$ cat src/rtl/apb_mem_bridge.sv
// APB-to-memory bridge: decodes a single APB access into a word request on a
// 16-entry memory port. Bad addresses get an immediate error response. A
// memory that never acknowledges ends the access with an error after TIMEOUT
// cycles. Dropping psel while waiting abandons the access without a response.
module apb_mem_bridge #(
    parameter int ADDR_W  = 12,
    parameter int TIMEOUT = 8
) (
    input  logic              clk,
    input  logic              reset,
    input  logic              psel_i,
    input  logic              penable_i,
    input  logic              pwrite_i,
    input  logic [ADDR_W-1:0] paddr_i,
    input  logic [31:0]       pwdata_i,
    output logic              pready_o,
    output logic [31:0]       prdata_o,
    output logic              pslverr_o,
    output logic              mem_req_o,
    output logic              mem_rnw_o,
    output logic [3:0]        mem_addr_o,
    output logic [31:0]       mem_wdata_o,
    input  logic              mem_ready_i,
    input  logic [31:0]       mem_rdata_i
);

    localparam int CNT_W = $clog2(TIMEOUT + 1);

    typedef enum logic [1:0] {
        IDLE = 2'd0,
        REQ  = 2'd1,
        RESP = 2'd2,
        ERR  = 2'd3
    } state_t;

    state_t             state_q, state_d;
    logic [CNT_W-1:0]   cnt_q, cnt_d;
    logic               pready_q, pready_d;
    logic               pslverr_q, pslverr_d;
    logic [31:0]        prdata_q, prdata_d;
    logic               mem_req_q, mem_req_d;
    logic               mem_rnw_q, mem_rnw_d;
    logic [3:0]         mem_addr_q, mem_addr_d;
    logic [31:0]        mem_wdata_q, mem_wdata_d;

    // Only word-aligned addresses inside the 64-byte window reach the memory.
    function automatic logic decode_err(input logic [ADDR_W-1:0] addr);
        return (addr[1:0] != 2'b00) || (addr[ADDR_W-1:6] != {(ADDR_W-6){1'b0}});
    endfunction

    // Next-state and next-output logic; every output is registered from here.
    always_comb begin
        state_d     = state_q;
        cnt_d       = cnt_q;
        pready_d    = 1'b0;
        pslverr_d   = 1'b0;
        prdata_d    = prdata_q;
        mem_req_d   = mem_req_q;
        mem_rnw_d   = mem_rnw_q;
        mem_addr_d  = mem_addr_q;
        mem_wdata_d = mem_wdata_q;
        case (state_q)
            IDLE: begin
                mem_req_d = 1'b0;
                if (psel_i && !penable_i) begin
                    if (decode_err(paddr_i)) begin
                        state_d   = ERR;
                        pready_d  = 1'b1;
                        pslverr_d = 1'b1;
                    end else begin
                        state_d     = REQ;
                        mem_req_d   = 1'b1;
                        mem_rnw_d   = !pwrite_i;
                        mem_addr_d  = paddr_i[5:2];
                        mem_wdata_d = pwdata_i;
                        cnt_d       = {CNT_W{1'b0}};
                    end
                end else begin
                    state_d = IDLE;
                end
            end
            REQ: begin
                if (!psel_i) begin
                    // Master gave up: withdraw the request, no response.
                    state_d   = IDLE;
                    mem_req_d = 1'b0;
                end else if (mem_ready_i) begin
                    state_d   = RESP;
                    mem_req_d = 1'b0;
                    pready_d  = 1'b1;
                    prdata_d  = mem_rnw_q ? mem_rdata_i : 32'h0000_0000;
                end else if (cnt_q == CNT_W'(TIMEOUT - 1)) begin
                    state_d   = RESP;
                    mem_req_d = 1'b0;
                    pready_d  = 1'b1;
                    pslverr_d = 1'b1;
                    prdata_d  = 32'h0000_0000;
                end else begin
                    cnt_d = cnt_q + {{(CNT_W-1){1'b0}}, 1'b1};
                end
            end
            RESP: begin
                state_d = IDLE;
            end
            ERR: begin
                state_d = IDLE;
            end
            default: begin
                state_d   = IDLE;
                mem_req_d = 1'b0;
            end
        endcase
    end

    // State, timeout counter and output registers.
    always_ff @(posedge clk or posedge reset) begin
        if (reset) begin
            state_q     <= IDLE;
            cnt_q       <= {CNT_W{1'b0}};
            pready_q    <= 1'b0;
            pslverr_q   <= 1'b0;
            prdata_q    <= 32'h0000_0000;
            mem_req_q   <= 1'b0;
            mem_rnw_q   <= 1'b0;
            mem_addr_q  <= 4'h0;
            mem_wdata_q <= 32'h0000_0000;
        end else begin
            state_q     <= state_d;
            cnt_q       <= cnt_d;
            pready_q    <= pready_d;
            pslverr_q   <= pslverr_d;
            prdata_q    <= prdata_d;
            mem_req_q   <= mem_req_d;
            mem_rnw_q   <= mem_rnw_d;
            mem_addr_q  <= mem_addr_d;
            mem_wdata_q <= mem_wdata_d;
        end
    end

    assign pready_o    = pready_q;
    assign pslverr_o   = pslverr_q;
    assign prdata_o    = prdata_q;
    assign mem_req_o   = mem_req_q;
    assign mem_rnw_o   = mem_rnw_q;
    assign mem_addr_o  = mem_addr_q;
    assign mem_wdata_o = mem_wdata_q;

endmodule

$ cat config.mk
export PLATFORM = asap7
export DESIGN_NAME = apb_mem_bridge
export DESIGN_NICKNAME = d
export VERILOG_FILES = /design/src/rtl/apb_mem_bridge.sv
export SDC_FILE = /design/constraint.sdc
export NUM_CORES = 1
export LEC_CHECK = 0
export BUFFER_PORTS_ARGS = -buffer_cell BUFx2_ASAP7_75t_R
export CAP_MARGIN = 20
export CORE_MARGIN = 1
export CORE_UTILIZATION = 46
export CORNER = TC
export CTS_CLUSTER_DIAMETER = 15
export DETAILED_ROUTE_END_ITERATION = 12
export GPL_TIMING_DRIVEN = 0
export PLACE_DENSITY = 0.82
export SYNTH_ARGS = -nofsm -noshare
export SYNTH_HDL_FRONTEND = slang
export SYNTH_SLANG_ARGS = --single-unit
$ cat constraint.sdc
# times in ps, capacitances in fF
create_clock -name clk -period 240 [get_ports clk]
set_input_delay 48 -clock clk [delete_from_list [all_inputs] [get_ports clk]]
set_output_delay 48 -clock clk [all_outputs]
set_load 1 [all_outputs]
After elaboration in Yosys (flattened, before gate mapping). Index checks and enable logic that the tools add are counted.

Flip-flop bits (word level): 78. Input bits: 82. Output and inout port bits: 72. Word-level logic and storage cells: 65.

$add $sub $neg: 1. Equal/unequal tests: 10. Muxes and demuxes: 30. Bitwise operators: 1. Reductions and logical operators: 14.

Operator list (count): $mux W32 (3); $mux W4 (5); $mux W1 (12); $mux W2 (5); $ne A2 B2 Y1 const B (5); $pmux W4 S2 (1); $pmux W1 S2 (3); $pmux W2 S3 (1); $reduce_and A3 Y1 (2); $reduce_and A6 Y1 (1); $reduce_bool A2 Y1 (3); $reduce_bool A6 Y1 (1); $add A4 B1 Y4 const B (1); $eq A2 B2 Y1 const B (2); $eq A4 B3 Y1 const B (1); $ne A4 B4 Y1 const B (1); $eq A2 B1 Y1 const B (1); $logic_not A1 Y1 (2); $logic_not A2 Y1 (1); $reduce_and A2 Y1 (1); $reduce_or A2 Y1 (1); $logic_and A1 B1 Y1 (1); $logic_or A1 B1 Y1 (1); $not A1 Y1 (1).

Logic depth before layout (Yosys ltp). Gate-level depths: netlist (run 1).

Depth in word-level cells: 5. Depth in mapped cells: 7. Depth with buffers taken out: 4.

Worst setup path after synthesis (run 1). Ideal clock, no wire load.

Path type: reg-to-reg. Start point: reg state_q[1]. End point: reg mem_wdata_q[26], in the netlist mem_wdata_o[26]. Setup time: 18.8 ps. Data arrival time: 226.9 ps. Data required time: 221.2 ps. Path slack: -5.7 ps. Stages on the path, launching flop included: 8. Path buffers: 3. Period minus slack after synthesis: 245.7 ps. Path through: DFFASRHQNx1 BUFx2 NAND2x1 OR5x1 BUFx3 BUFx2 NAND2x1 OA21x2.

Cells in the longest elaborated chain, start to end: 2.

Ends and longest elaborated chain: start, declared (RTL line 36) `state_t state_q, state_d;`; start signal, assigned (RTL line 128) `state_q <= state_d;`; $logic_not A2 Y1 (RTL line 62) `case (state_q)`; $reduce_and A3 Y1 (no line); end signal, assigned (RTL line 136) `mem_wdata_q <= mem_wdata_d;`; end, declared (RTL line 44) `logic [31:0] mem_wdata_q, mem_wdata_d;`.

Every way passes these cells. A chain may end at the register's enable or synchronous reset.

Final worst setup path (run 1).
Start point: reg state_q[0]. End point: reg mem_wdata_q[1], in the netlist mem_wdata_o[1].

The elaborated chain is that of the path after synthesis.

==> impl_metrics.csv, run 1 <==
group,metric,value,unit
outcome,status,"finished with violations",
outcome,violations,"negative setup slack",
cts,clockRootBuffer,"BUFx2",
critical_path,endpoint_kind,"register",
cts,numClockSinks,78,
sta,finalCritPeriodShare,103.9,%
critical_path,rr_startpoint,"state_q[0]$_DFFE_PP0P_",
cts,numCtsBuffers,9,
pwr,ir_drop,9.474,mV
critical_path,reg2reg_depth,6,
cts,cts_tree,"done",
pwr,powerDensity,15400,nW/um^2
logic_synthesis,synth_seq_area_share,56.70,%
final_layout,fillers,530,
drt,drc_errors,0,
die,design.core.area,111.5,um^2
sta,min_period,249.3,ps
critical_path,crit_buf_inv,2,
pwr,leakage,71.15,nW
global_routing,track_usage,9.455,%
sta,slew_viol_final,0,
cts,clkTransAtPathRegs,37,ps
placement,place_hpwl,918.8,um
sta,fin_setup_tns,-371.3,ps
placement,gp_congestion,0.5580,
cts,cts-htree-levels,3,
critical_path,cp_top_family,"simple AND/OR/NAND/NOR gates",
pwr,internal-power,0.0008297,W
pwr,p_switching,0.0003799,W
die,initial_core_util,46.79,%
logic_synthesis,yosys_warnings,1,
critical_path,cp.depth,6,
critical_path,worstPathCellList,"NAND2x1 -> OR5x1 -> BUFx6f -> BUFx12f -> NAND2x1 -> OA21x2",
critical_path,cp_max_fo,6,
die,io_pins,154,
final_layout,area_delta_synth_final,50.57,%
cts,clk_latency,64,ps
die,std_cell_rows,39,
critical_path,cp-start-kind,"register",
global_routing,use_m2,18.81,%
critical_path,startpoint,"state_q[0]$_DFFE_PP0P_",
sta,finClkSkew,5.586,ps
logic_synthesis,ys_async_sr_fraction,100.0,%
critical_path,cpMostUsedCell,"NAND2x1",
logic_synthesis,netlist_instances,360,
die,fp.dieArea,159.9,um^2
critical_path,worstPathArrival,299,ps
final_layout,layout.cells.non_filler,742,
critical_path,critPathMaxStageDelay,73,ps
critical_path,required,290,ps
global_routing,use_m4,2.343,%
final_layout,n_antenna_cell,0,
drt,wirelength,1295,um
drt,avgViaCountPerCell,6.129,
final_layout,layout_commonest_cell,"BUFx2",
global_routing,use_m3,18.85,%
global_routing,grt_pass1_wl,1966,um
logic_synthesis,avgSynthCellArea,0.1449,um^2
sta,timing_hold_violations_final,0,
final_layout,seqCellArea,29.57,um^2
critical_path,path_class,"reg2reg",
pwr,finalPower,0.001210,W
worst_hold_path,whs_path_depth,3,
drt,drt_iter0_drc,116,
global_routing,grt_pass1_vias,4285,
logic_synthesis,synth_area,52.15,um^2
placement,io_buffers,152,
pwr,combPwrFrac,38.4,%
drt,firstDrtPassIters,3,
sta,setup-violations-final,68,
drt,wire_per_inst,1.745,um
die,die_w,12.65,um
final_layout,multi_input_area,17.66,um^2
logic_synthesis,ys_types,24,
sta,setup_slack,-9.347,ps
pwr,p_seq_share,41.8,%
die,die_h,12.65,um
final_layout,layout-drive-gt1-share,46.69,%
placement,place_inst,669,
sta,worst_pin_slew,109.1,ps
worst_hold_path,holdCritPathClass,"in2reg",
pwr,clkPwrFrac,19.9,%
run,cap_viol_max_count,0,
drt,vias,4548,
worst_hold_path,hp-start,"mem_rdata_i[10]",
sta,rsz0062_at_grt,"yes",
global_routing,top_usage_layer,"M3",
global_routing,grt_max_degree,33,
cts,cts_max_path_buffers,2,
critical_path,crit_path_top_delay_cell,"DFFASRHQNx1",
pwr,sw_frac_of_total,31.40,%
logic_synthesis,synth_ff_type,"DFFASRHQNx1",
sta,fmax,4010,MHz
drt,final_antenna_net_count,0,
final_layout,fin_nets,741,
global_routing,grt_overflow_total,0,
sta,slew_headroom,65.91,%
final_layout,layout_common_cells,"BUFx2, INVx1, DFFASRHQNx1, TIEHIx1, OA21x2",
logic_synthesis,synth-seq-cells,78,
Yosys cell counts (all sizes together) (2+ instances only):
| cell | instances | area, um^2 |
|---|---|---|
| BUF | 23 | 1.954 |
| AO21 | 34 | 2.974 |
| OAI21 | 4 | 0.4666 |
| OR3 | 4 | 0.3499 |
| OR4 | 2 | 0.2041 |
| OA21 | 39 | 3.980 |
| NAND2 | 42 | 3.674 |
| DFFASRHQN | 78 | 29.57 |
| INV | 83 | 3.630 |
| OR5 | 2 | 0.2333 |
| OA211 | 2 | 0.2333 |
| OR2 | 2 | 0.1750 |
| AND2 | 2 | 0.1750 |
| AND3 | 3 | 0.2624 |
| AND4 | 33 | 3.368 |
logic make-up after synthesis:
group	after synthesis	share of synthesized area [%]
AO/OA/AOI/OAI	82	15.63
buffers and inverters	106	10.71
flip-flops	78	56.70
other	1	0.08387
AND/OR/NAND/NOR	93	16.89
worst reg2reg max path, stage delays in order (launching register included):
cell and delay, ps:
DFFASRHQNx1 73, NAND2x1 12, OR5x1 57, BUFx6f 32, BUFx12f 25, NAND2x1 12
OA21x2 24
state kept, by name, indices dropped and copies added, names as in the netlist:
| signal | flops |
|---|---|
| mem_wdata_o | 32 |
| prdata_o | 32 |
| cnt_q | 4 |
| mem_addr_o | 4 |
| state_q | 2 |
| mem_req_o | 1 |
| mem_rnw_o | 1 |
| pready_o | 1 |
| pslverr_o | 1 |
layout make-up:
cell class / instances / share of cell area [%]
Clock inverter: 1 / 0.1114
Multi-Input combinational cell: 175 / 22.48
Tie cell: 78 / 4.345
Timing Repair Buffer: 213 / 21.78
Sequential cell: 78 / 37.65
Clock buffer: 15 / 2.024
Tap cell: 78 / 2.896
Buffer: 21 / 4.010
Inverter: 83 / 4.697
through the flow:
stage / cell area (um^2) / worst slack [ps] / hold slack, ps / utilization (%)
floorplan: 55.56 / -4.990 / 55.04 / -
global placement: 68.92 / -37.36 / 56.72 / 61.84
detailed placement: 69.56 / -39.35 / 57.07 / 62.42
CTS: 75.36 / -4.068 / 6.291 / 67.62
global route: 78.53 / -14.22 / 0.5240 / 70.46
finish: 78.53 / -9.347 / 8.665 / 70.46
power by group through the flow:
stage	clock network [W]	registers, W	logic [W]
after CTS	0.000244	0.000505	0.000441
final	0.000240	0.000505	0.000464
after global routing	0.000255	0.000509	0.000489
after detailed placement	0	0.000525	0.000399
after global placement	0	0.000524	0.000391
after floorplan	0	0.000520	0.000256
what timing repair did:
item,CTS,global route
hold endpoints to repair,48,0
hold buffers,38,0
pin swaps,1,11
setup buffers,9,5
gates resized for setup,24,45
cloned,0,7
setup endpoints to repair,73,71
metal layers:
layer  routed length [um]  share of wire, %  up-vias
M7                      0                 0        -
M6                      0                 0        2
M5                    131                10        2
M4                    111               8.6      137
M3                    635                49      353
M2                    416                32     2383
M1                      -                 -     1671
path summary, 6_finish.rpt:
path	slack [ps]	end
worst max-delay path	-9	mem_wdata_o[1]$_DFFE_PP0P_
worst min register to register	56	mem_req_o$_DFFE_PP0P_
min in group asynchronous	17	prdata_o[19]$_DFFE_PP0P_
worst max register to register	-9	mem_wdata_o[1]$_DFFE_PP0P_
max in group asynchronous	137	prdata_o[2]$_DFFE_PP0P_
worst min-delay path	9	prdata_o[10]$_DFFE_PP0P_
(Power assumes the default switching activity.)
==> inputs of run 2 (changes only) <==
--- a/config.mk
+++ b/config.mk
@@ -7,13 +7,16 @@
 export LEC_CHECK = 0
 export BUFFER_PORTS_ARGS = -buffer_cell BUFx2_ASAP7_75t_R
 export CAP_MARGIN = 20
+export CELL_PAD_IN_SITES_DETAIL_PLACEMENT = 2
+export CELL_PAD_IN_SITES_GLOBAL_PLACEMENT = 2
 export CORE_MARGIN = 1
-export CORE_UTILIZATION = 46
+export CORE_UTILIZATION = 29
 export CORNER = TC
 export CTS_CLUSTER_DIAMETER = 15
+export CTS_CLUSTER_SIZE = 10
 export DETAILED_ROUTE_END_ITERATION = 12
 export GPL_TIMING_DRIVEN = 0
-export PLACE_DENSITY = 0.82
+export PLACE_DENSITY = 0.83
 export SYNTH_ARGS = -nofsm -noshare
 export SYNTH_HDL_FRONTEND = slang
 export SYNTH_SLANG_ARGS = --single-unit
==> impl_metrics.csv, run 2 (synthesized netlist as in run 1, its figures left out) <==
group,metric,value,unit
final_layout,layout-drive-gt1-share,44.83,%
die,die_h,15.41,um
critical_path,r2r_end,"prdata_o[14]$_DFFE_PP0P_",
sta,setup-violations-final,50,
critical_path,cp_max_fo,10,
global_routing,grt_overflow_total,0,
sta,finClkSkew,4.362,ps
drt,drc_errors,0,
worst_hold_path,holdCritPathClass,"in2async",
global_routing,grt_pass1_wl,2340,um
global_routing,grt_pass1_vias,4476,
critical_path,worstPathArrival,305,ps
critical_path,reg2reg_depth,6,
sta,min_period,244.7,ps
die,initial_core_util,29.55,%
sta,slew_headroom,62.13,%
cts,clkTransAtPathRegs,26,ps
drt,wirelength,1579,um
drt,vias,4444,
placement,io_buffers,152,
cts,numClockSinks,78,
sta,rsz0062_at_grt,"yes",
die,die_w,15.41,um
critical_path,endpoint_kind,"register",
final_layout,n_antenna_cell,0,
cts,cts-htree-levels,3,
run,cap_viol_max_count,0,
cts,numCtsBuffers,9,
final_layout,final_area,77.19,um^2
critical_path,cp-start-kind,"register",
die,io_pins,154,
sta,setup_slack,-4.664,ps
critical_path,path_class,"reg2reg",
sta,slew_viol_final,0,
global_routing,grt_max_degree,31,
drt,final_antenna_net_count,0,
cts,clk_latency,65,ps
final_layout,layout_common_cells,"BUFx2, INVx1, DFFASRHQNx1, TIEHIx1, NAND2x1",
outcome,violations,"negative setup slack",
pwr,powerDensity,15600,nW/um^2
sta,finalCritPeriodShare,101.9,%
cts,cts_max_path_buffers,2,
final_layout,area_delta_synth_final,48.00,%
critical_path,rr_startpoint,"state_q[0]$_DFFE_PP0P_",
placement,gp_congestion,0.5538,
cts,cts_tree,"done",
sta,fin_setup_tns,-127.6,ps
sta,timing_hold_violations_final,0,
final_layout,fin_nets,735,
drt,avgViaCountPerCell,5.878,
die,design.core.area,176.5,um^2
pwr,ir_drop,4.147,mV
placement,place_area,70.14,um^2
sta,fmax,4087,MHz
drt,firstDrtPassIters,4,
drt,drt_iter0_drc,57,
critical_path,ff2ff_setup_slack,-5,ps
die,std_cell_rows,49,
critical_path,required,301,ps
drt,wire_per_inst,2.089,um
die,fp.dieArea,237.5,um^2
outcome,status,"finished with violations",
pwr,leakage,66.44,nW
global_routing,track_usage,7.739,%
sta,worst_pin_slew,121.2,ps
final_layout,layout_commonest_cell,"BUFx2",
placement,place_hpwl,1150,um
cts,clockRootBuffer,"BUFx4",
-- run 2: area by class of cell --
type	count	area [um^2]
sequential	78	29.57
buffer	22	3.193
clock buffer	9	0.9185
fill	1158	99.28
multi-input combinational	175	17.13
tie	78	3.412
tap	98	2.858
inverter	83	3.689
timing repair buffer	206	15.82
clock inverter	7	0.5978
-- run 2: how the worst max path moves through the flow --
| stage | start | to | slack (ps) | depth (start not counted) |
|---|---|---|---|---|
| after CTS | state_q[0]$_DFFE_PP0P_ | mem_wdata_o[27]$_DFFE_PP0P_ | -6 | 6 |
| after floorplan | state_q[1]$_DFFE_PP0P_ | mem_addr_o[0]$_DFFE_PP0P_ | -5 | 7 |
| after global placement | paddr_i[7] | mem_wdata_o[20]$_DFFE_PP0P_ | -42 | 7 |
| after detailed placement | paddr_i[9] | mem_wdata_o[15]$_DFFE_PP0P_ | -46 | 7 |
| after global routing | state_q[0]$_DFFE_PP0P_ | prdata_o[9]$_DFFE_PP0P_ | -14 | 6 |
| final | state_q[0]$_DFFE_PP0P_ | prdata_o[14]$_DFFE_PP0P_ | -5 | 6 |
-- run 2: stage by stage --
step / hold WS, ps / total power [W] / util [%] / setup slack, ps / std cells
floorplan: 55.04 / 0.0007762 / - / -4.990 / 437
global placement: 57.38 / 0.0009216 / 39.39 / -42.20 / 687
detailed placement: 58.04 / 0.0009344 / 39.75 / -45.72 / 689
CTS: 0.06297 / 0.001189 / 41.92 / -6.447 / 717
global route: 2.680 / 0.001254 / 43.74 / -14.03 / 756
finish: 4.105 / 0.001204 / 43.74 / -4.664 / 756
-- run 2: what timing repair did --
| item | 4_1_cts | 5_1_grt |
|---|---|---|
| endpoints found under the hold margin | 3 | 33 |
| pin swaps | 2 | 4 |
| setup endpoints to repair | 74 | 64 |
| setup buffers | 9 | 4 |
| resized for setup | 32 | 10 |
| cloned | 0 | 3 |
| hold buffers | 3 | 33 |
-- run 2: where the power goes --
part / switching [W] / total (W) / internal (W) / leakage, nW
clock: 0.000149 / 0.000231 / 0.0000820 / 1.76
sequential: 0.0000357 / 0.000508 / 0.000472 / 14.5
combinational: 0.000226 / 0.000466 / 0.000240 / 50.2
-- run 2: critical path, cell delays in order (launching register included) --
cell,delay (ps)
DFFASRHQNx1,72
BUFx3,29
INVx3,9
AND3x4,33
OAI21x1,32
BUFx3,38
AO21x1,24
-- run 2: routing by layer --
metal	wire, um	global-route usage [%]
M2	560	15.09
M3	811	16.14
M4	83	2.005
M5	123	4.642
M6	0	0
M7	0	0
==> inputs of run 3 (changes only) <==
==> config.mk (replaced) <==
export PLATFORM = asap7
export DESIGN_NAME = apb_mem_bridge
export DESIGN_NICKNAME = d
export VERILOG_FILES = /design/src/rtl/apb_mem_bridge.sv
export SDC_FILE = /design/constraint.sdc
export NUM_CORES = 1
export LEC_CHECK = 0
export BUFFER_PORTS_ARGS = -buffer_cell BUFx2_ASAP7_75t_R
export CAP_MARGIN = 20
export CELL_PAD_IN_SITES_DETAIL_PLACEMENT = 0
export CELL_PAD_IN_SITES_GLOBAL_PLACEMENT = 1
export CORE_MARGIN = 1
export CORE_UTILIZATION = 35
export CORNER = TC
export CTS_CLUSTER_DIAMETER = 15
export CTS_CLUSTER_SIZE = 10
export DETAILED_ROUTE_END_ITERATION = 12
export GPL_TIMING_DRIVEN = 0
export PLACE_DENSITY = 0.82
export SYNTH_ARGS = -nofsm -noshare
export SYNTH_HDL_FRONTEND = slang
export SYNTH_SLANG_ARGS = --single-unit
==> impl_metrics.csv, run 3 (synthesized netlist as in run 1, its figures left out) <==
group,metric,value,unit
critical_path,required,287,ps
global_routing,use_m4,2.666,%
pwr,sw_frac_of_total,31.84,%
global_routing,grt_pass1_vias,4047,
sta,finalCritPeriodShare,100.8,%
sta,rsz0062_at_grt,"yes",
die,fp.dieArea,201.8,um^2
sta,slew_viol_final,0,
critical_path,cp_top_family,"flip-flops",
drt,drc_errors,0,
final_layout,layout_commonest_cell,"BUFx2",
final_layout,n_antenna_cell,0,
drt,wirelength,1287,um
global_routing,grt_max_degree,31,
sta,min_period,242.0,ps
final_layout,area_delta_synth_final,47.36,%
critical_path,crit_buf_inv,2,
pwr,leakage,65.96,nW
cts,numCtsBuffers,9,
global_routing,use_m2,15.32,%
pwr,ir_drop,4.440,mV
sta,timing_hold_violations_final,0,
die,die_h,14.21,um
pwr,p_seq_share,41.9,%
pwr,p_switching,0.0003854,W
drt,drt_iter0_drc,64,
critical_path,worstPathArrival,289,ps
run,cap_viol_max_count,0,
pwr,clkPwrFrac,21.3,%
die,std_cell_rows,44,
placement,io_buffers,152,
cts,cts_max_path_buffers,2,
critical_path,worstPathCellList,"NAND2x1 -> OR5x1 -> BUFx6f -> BUFx12f -> NAND2x1 -> OA21x2",
worst_hold_path,whs_path_depth,2,
die,die_w,14.21,um
drt,final_antenna_net_count,0,
critical_path,cp_max_fo,10,
pwr,internal-power,0.0008251,W
outcome,violations,"negative setup slack",
placement,place_hpwl,987.2,um
critical_path,path_class,"reg2reg",
global_routing,grt_overflow_total,0,
sta,finClkSkew,3.632,ps
critical_path,endpoint_kind,"register",
global_routing,track_usage,7.733,%
cts,cts-htree-levels,3,
sta,fin_setup_tns,-24.10,ps
critical_path,cpMostUsedCell,"NAND2x1",
outcome,status,"finished with violations",
cts,numClockSinks,78,
drt,vias,4423,
sta,worst_pin_slew,46.08,ps
pwr,combPwrFrac,36.8,%
drt,wire_per_inst,1.728,um
critical_path,reg2reg_depth,6,
critical_path,cp-start-kind,"register",
final_layout,layout-drive-gt1-share,44.60,%
critical_path,critPathMaxStageDelay,75,ps
pwr,finalPower,0.001211,W
global_routing,grt_pass1_wl,1944,um
drt,firstDrtPassIters,3,
cts,clockRootBuffer,"BUFx4",
cts,clk_latency,64,ps
die,io_pins,154,
sta,slew_headroom,85.60,%
worst_hold_path,holdCritPathClass,"in2reg",
final_layout,layout_common_cells,"BUFx2, INVx1, DFFASRHQNx1, TIEHIx1, NAND2x1",
sta,setup_slack,-2.001,ps
global_routing,use_m3,14.90,%
global_routing,top_usage_layer,"M2",
die,initial_core_util,36.13,%
die,design.core.area,144.3,um^2
pwr,powerDensity,15750,nW/um^2
final_layout,fin_nets,734,
drt,avgViaCountPerCell,5.937,
sta,setup-violations-final,25,
cts,clkTransAtPathRegs,25,ps
cts,cts_tree,"done",
critical_path,cp.depth,6,
placement,gp_congestion,0.5798,
sta,fmax,4132,MHz
critical_path,crit_path_top_delay_cell,"DFFASRHQNx1",
final_layout,fillers,774,
run 3: cell types whose count changed in the layout (fill, tap and decap cells not counted):
cell	before	now
INVx3	5	2
INVx2	2	3
BUFx6f	9	6
BUFx8	0	2
BUFx4f	2	1
BUFx10	0	1
BUFx2	196	194
INVx6	1	0
BUFx3	14	19
NAND2x1	41	42
NAND2x2	1	0
run 3: final timing paths:
path / slack (ps) / end / startpoint
setup reg to reg: -2 / mem_wdata_o[8]$_DFFE_PP0P_ / state_q[0]$_DFFE_PP0P_
min in group asynchronous: 14 / prdata_o[21]$_DFFE_PP0P_ / reset
hold / removal: 5 / mem_wdata_o[30]$_DFFE_PP0P_ / pwdata_i[30]
setup / recovery: -2 / mem_wdata_o[8]$_DFFE_PP0P_ / state_q[0]$_DFFE_PP0P_
max in group asynchronous: 117 / prdata_o[7]$_DFFE_PP0P_ / reset
hold reg to reg: 57 / mem_req_o$_DFFE_PP0P_ / mem_req_o$_DFFE_PP0P_
run 3: routing by layer:
metal	share of wire [%]	vias to the layer above	wire, um
M1	-	1657	-
M4	9.1	128	117
M7	0	-	0
M5	9.7	4	125
M6	0	0	0
M2	34	2313	434
M3	47	321	609
run 3: per-stage QoR:
step	utilization [%]	cell area, um^2	hold WS [ps]	std cells	worst slack, ps
global route	53.24	76.85	0.2336	745	-7.473
detailed placement	48.58	70.12	49.86	680	-42.61
CTS	51.29	74.04	0.7477	709	0.1089
finish	53.24	76.85	4.947	745	-2.001
floorplan	-	55.56	55.04	437	-4.990
global placement	47.95	69.21	56.85	677	-41.84
run 3: layout make-up:
class	instances	area (um^2)	share of cell area, %
inverter	83	3.674	4.781
timing repair buffer	204	15.83	20.60
multi-input combinational	175	17.07	22.22
clock inverter	4	0.3353	0.4363
sequential	78	29.57	38.47
tie	78	3.412	4.439
clock buffer	12	1.473	1.916
tap	88	2.566	3.339
buffer	23	2.916	3.794
run 3: timing repair:
item / CTS / global route
hold buffers: 2 / 33
pin swaps: 1 / 0
gates cloned: 0 / 0
endpoints found under the hold margin: 1 / 33
setup buffers: 11 / 3
endpoints found under the setup margin: 71 / 71
gates resized for setup: 28 / 3
run 3: power by group through the flow:
stage / logic, W / registers (W) / clock network, W
after floorplan: 0.000256 / 0.000520 / 0
after global placement: 0.000395 / 0.000524 / 0
after detailed placement: 0.000403 / 0.000525 / 0
after CTS: 0.000435 / 0.000508 / 0.000262
after global routing: 0.000469 / 0.000511 / 0.000275
final: 0.000446 / 0.000507 / 0.000257
run 3: worst reg2reg max path, delay by kind of cell, from the launching register on:
kind / cells / stage delay [ps]
AOI/OAI and AO/OA: 1 / 23
buffers and inverters: 2 / 53
DFF: 1 / 75
and+or+nand+nor: 3 / 75
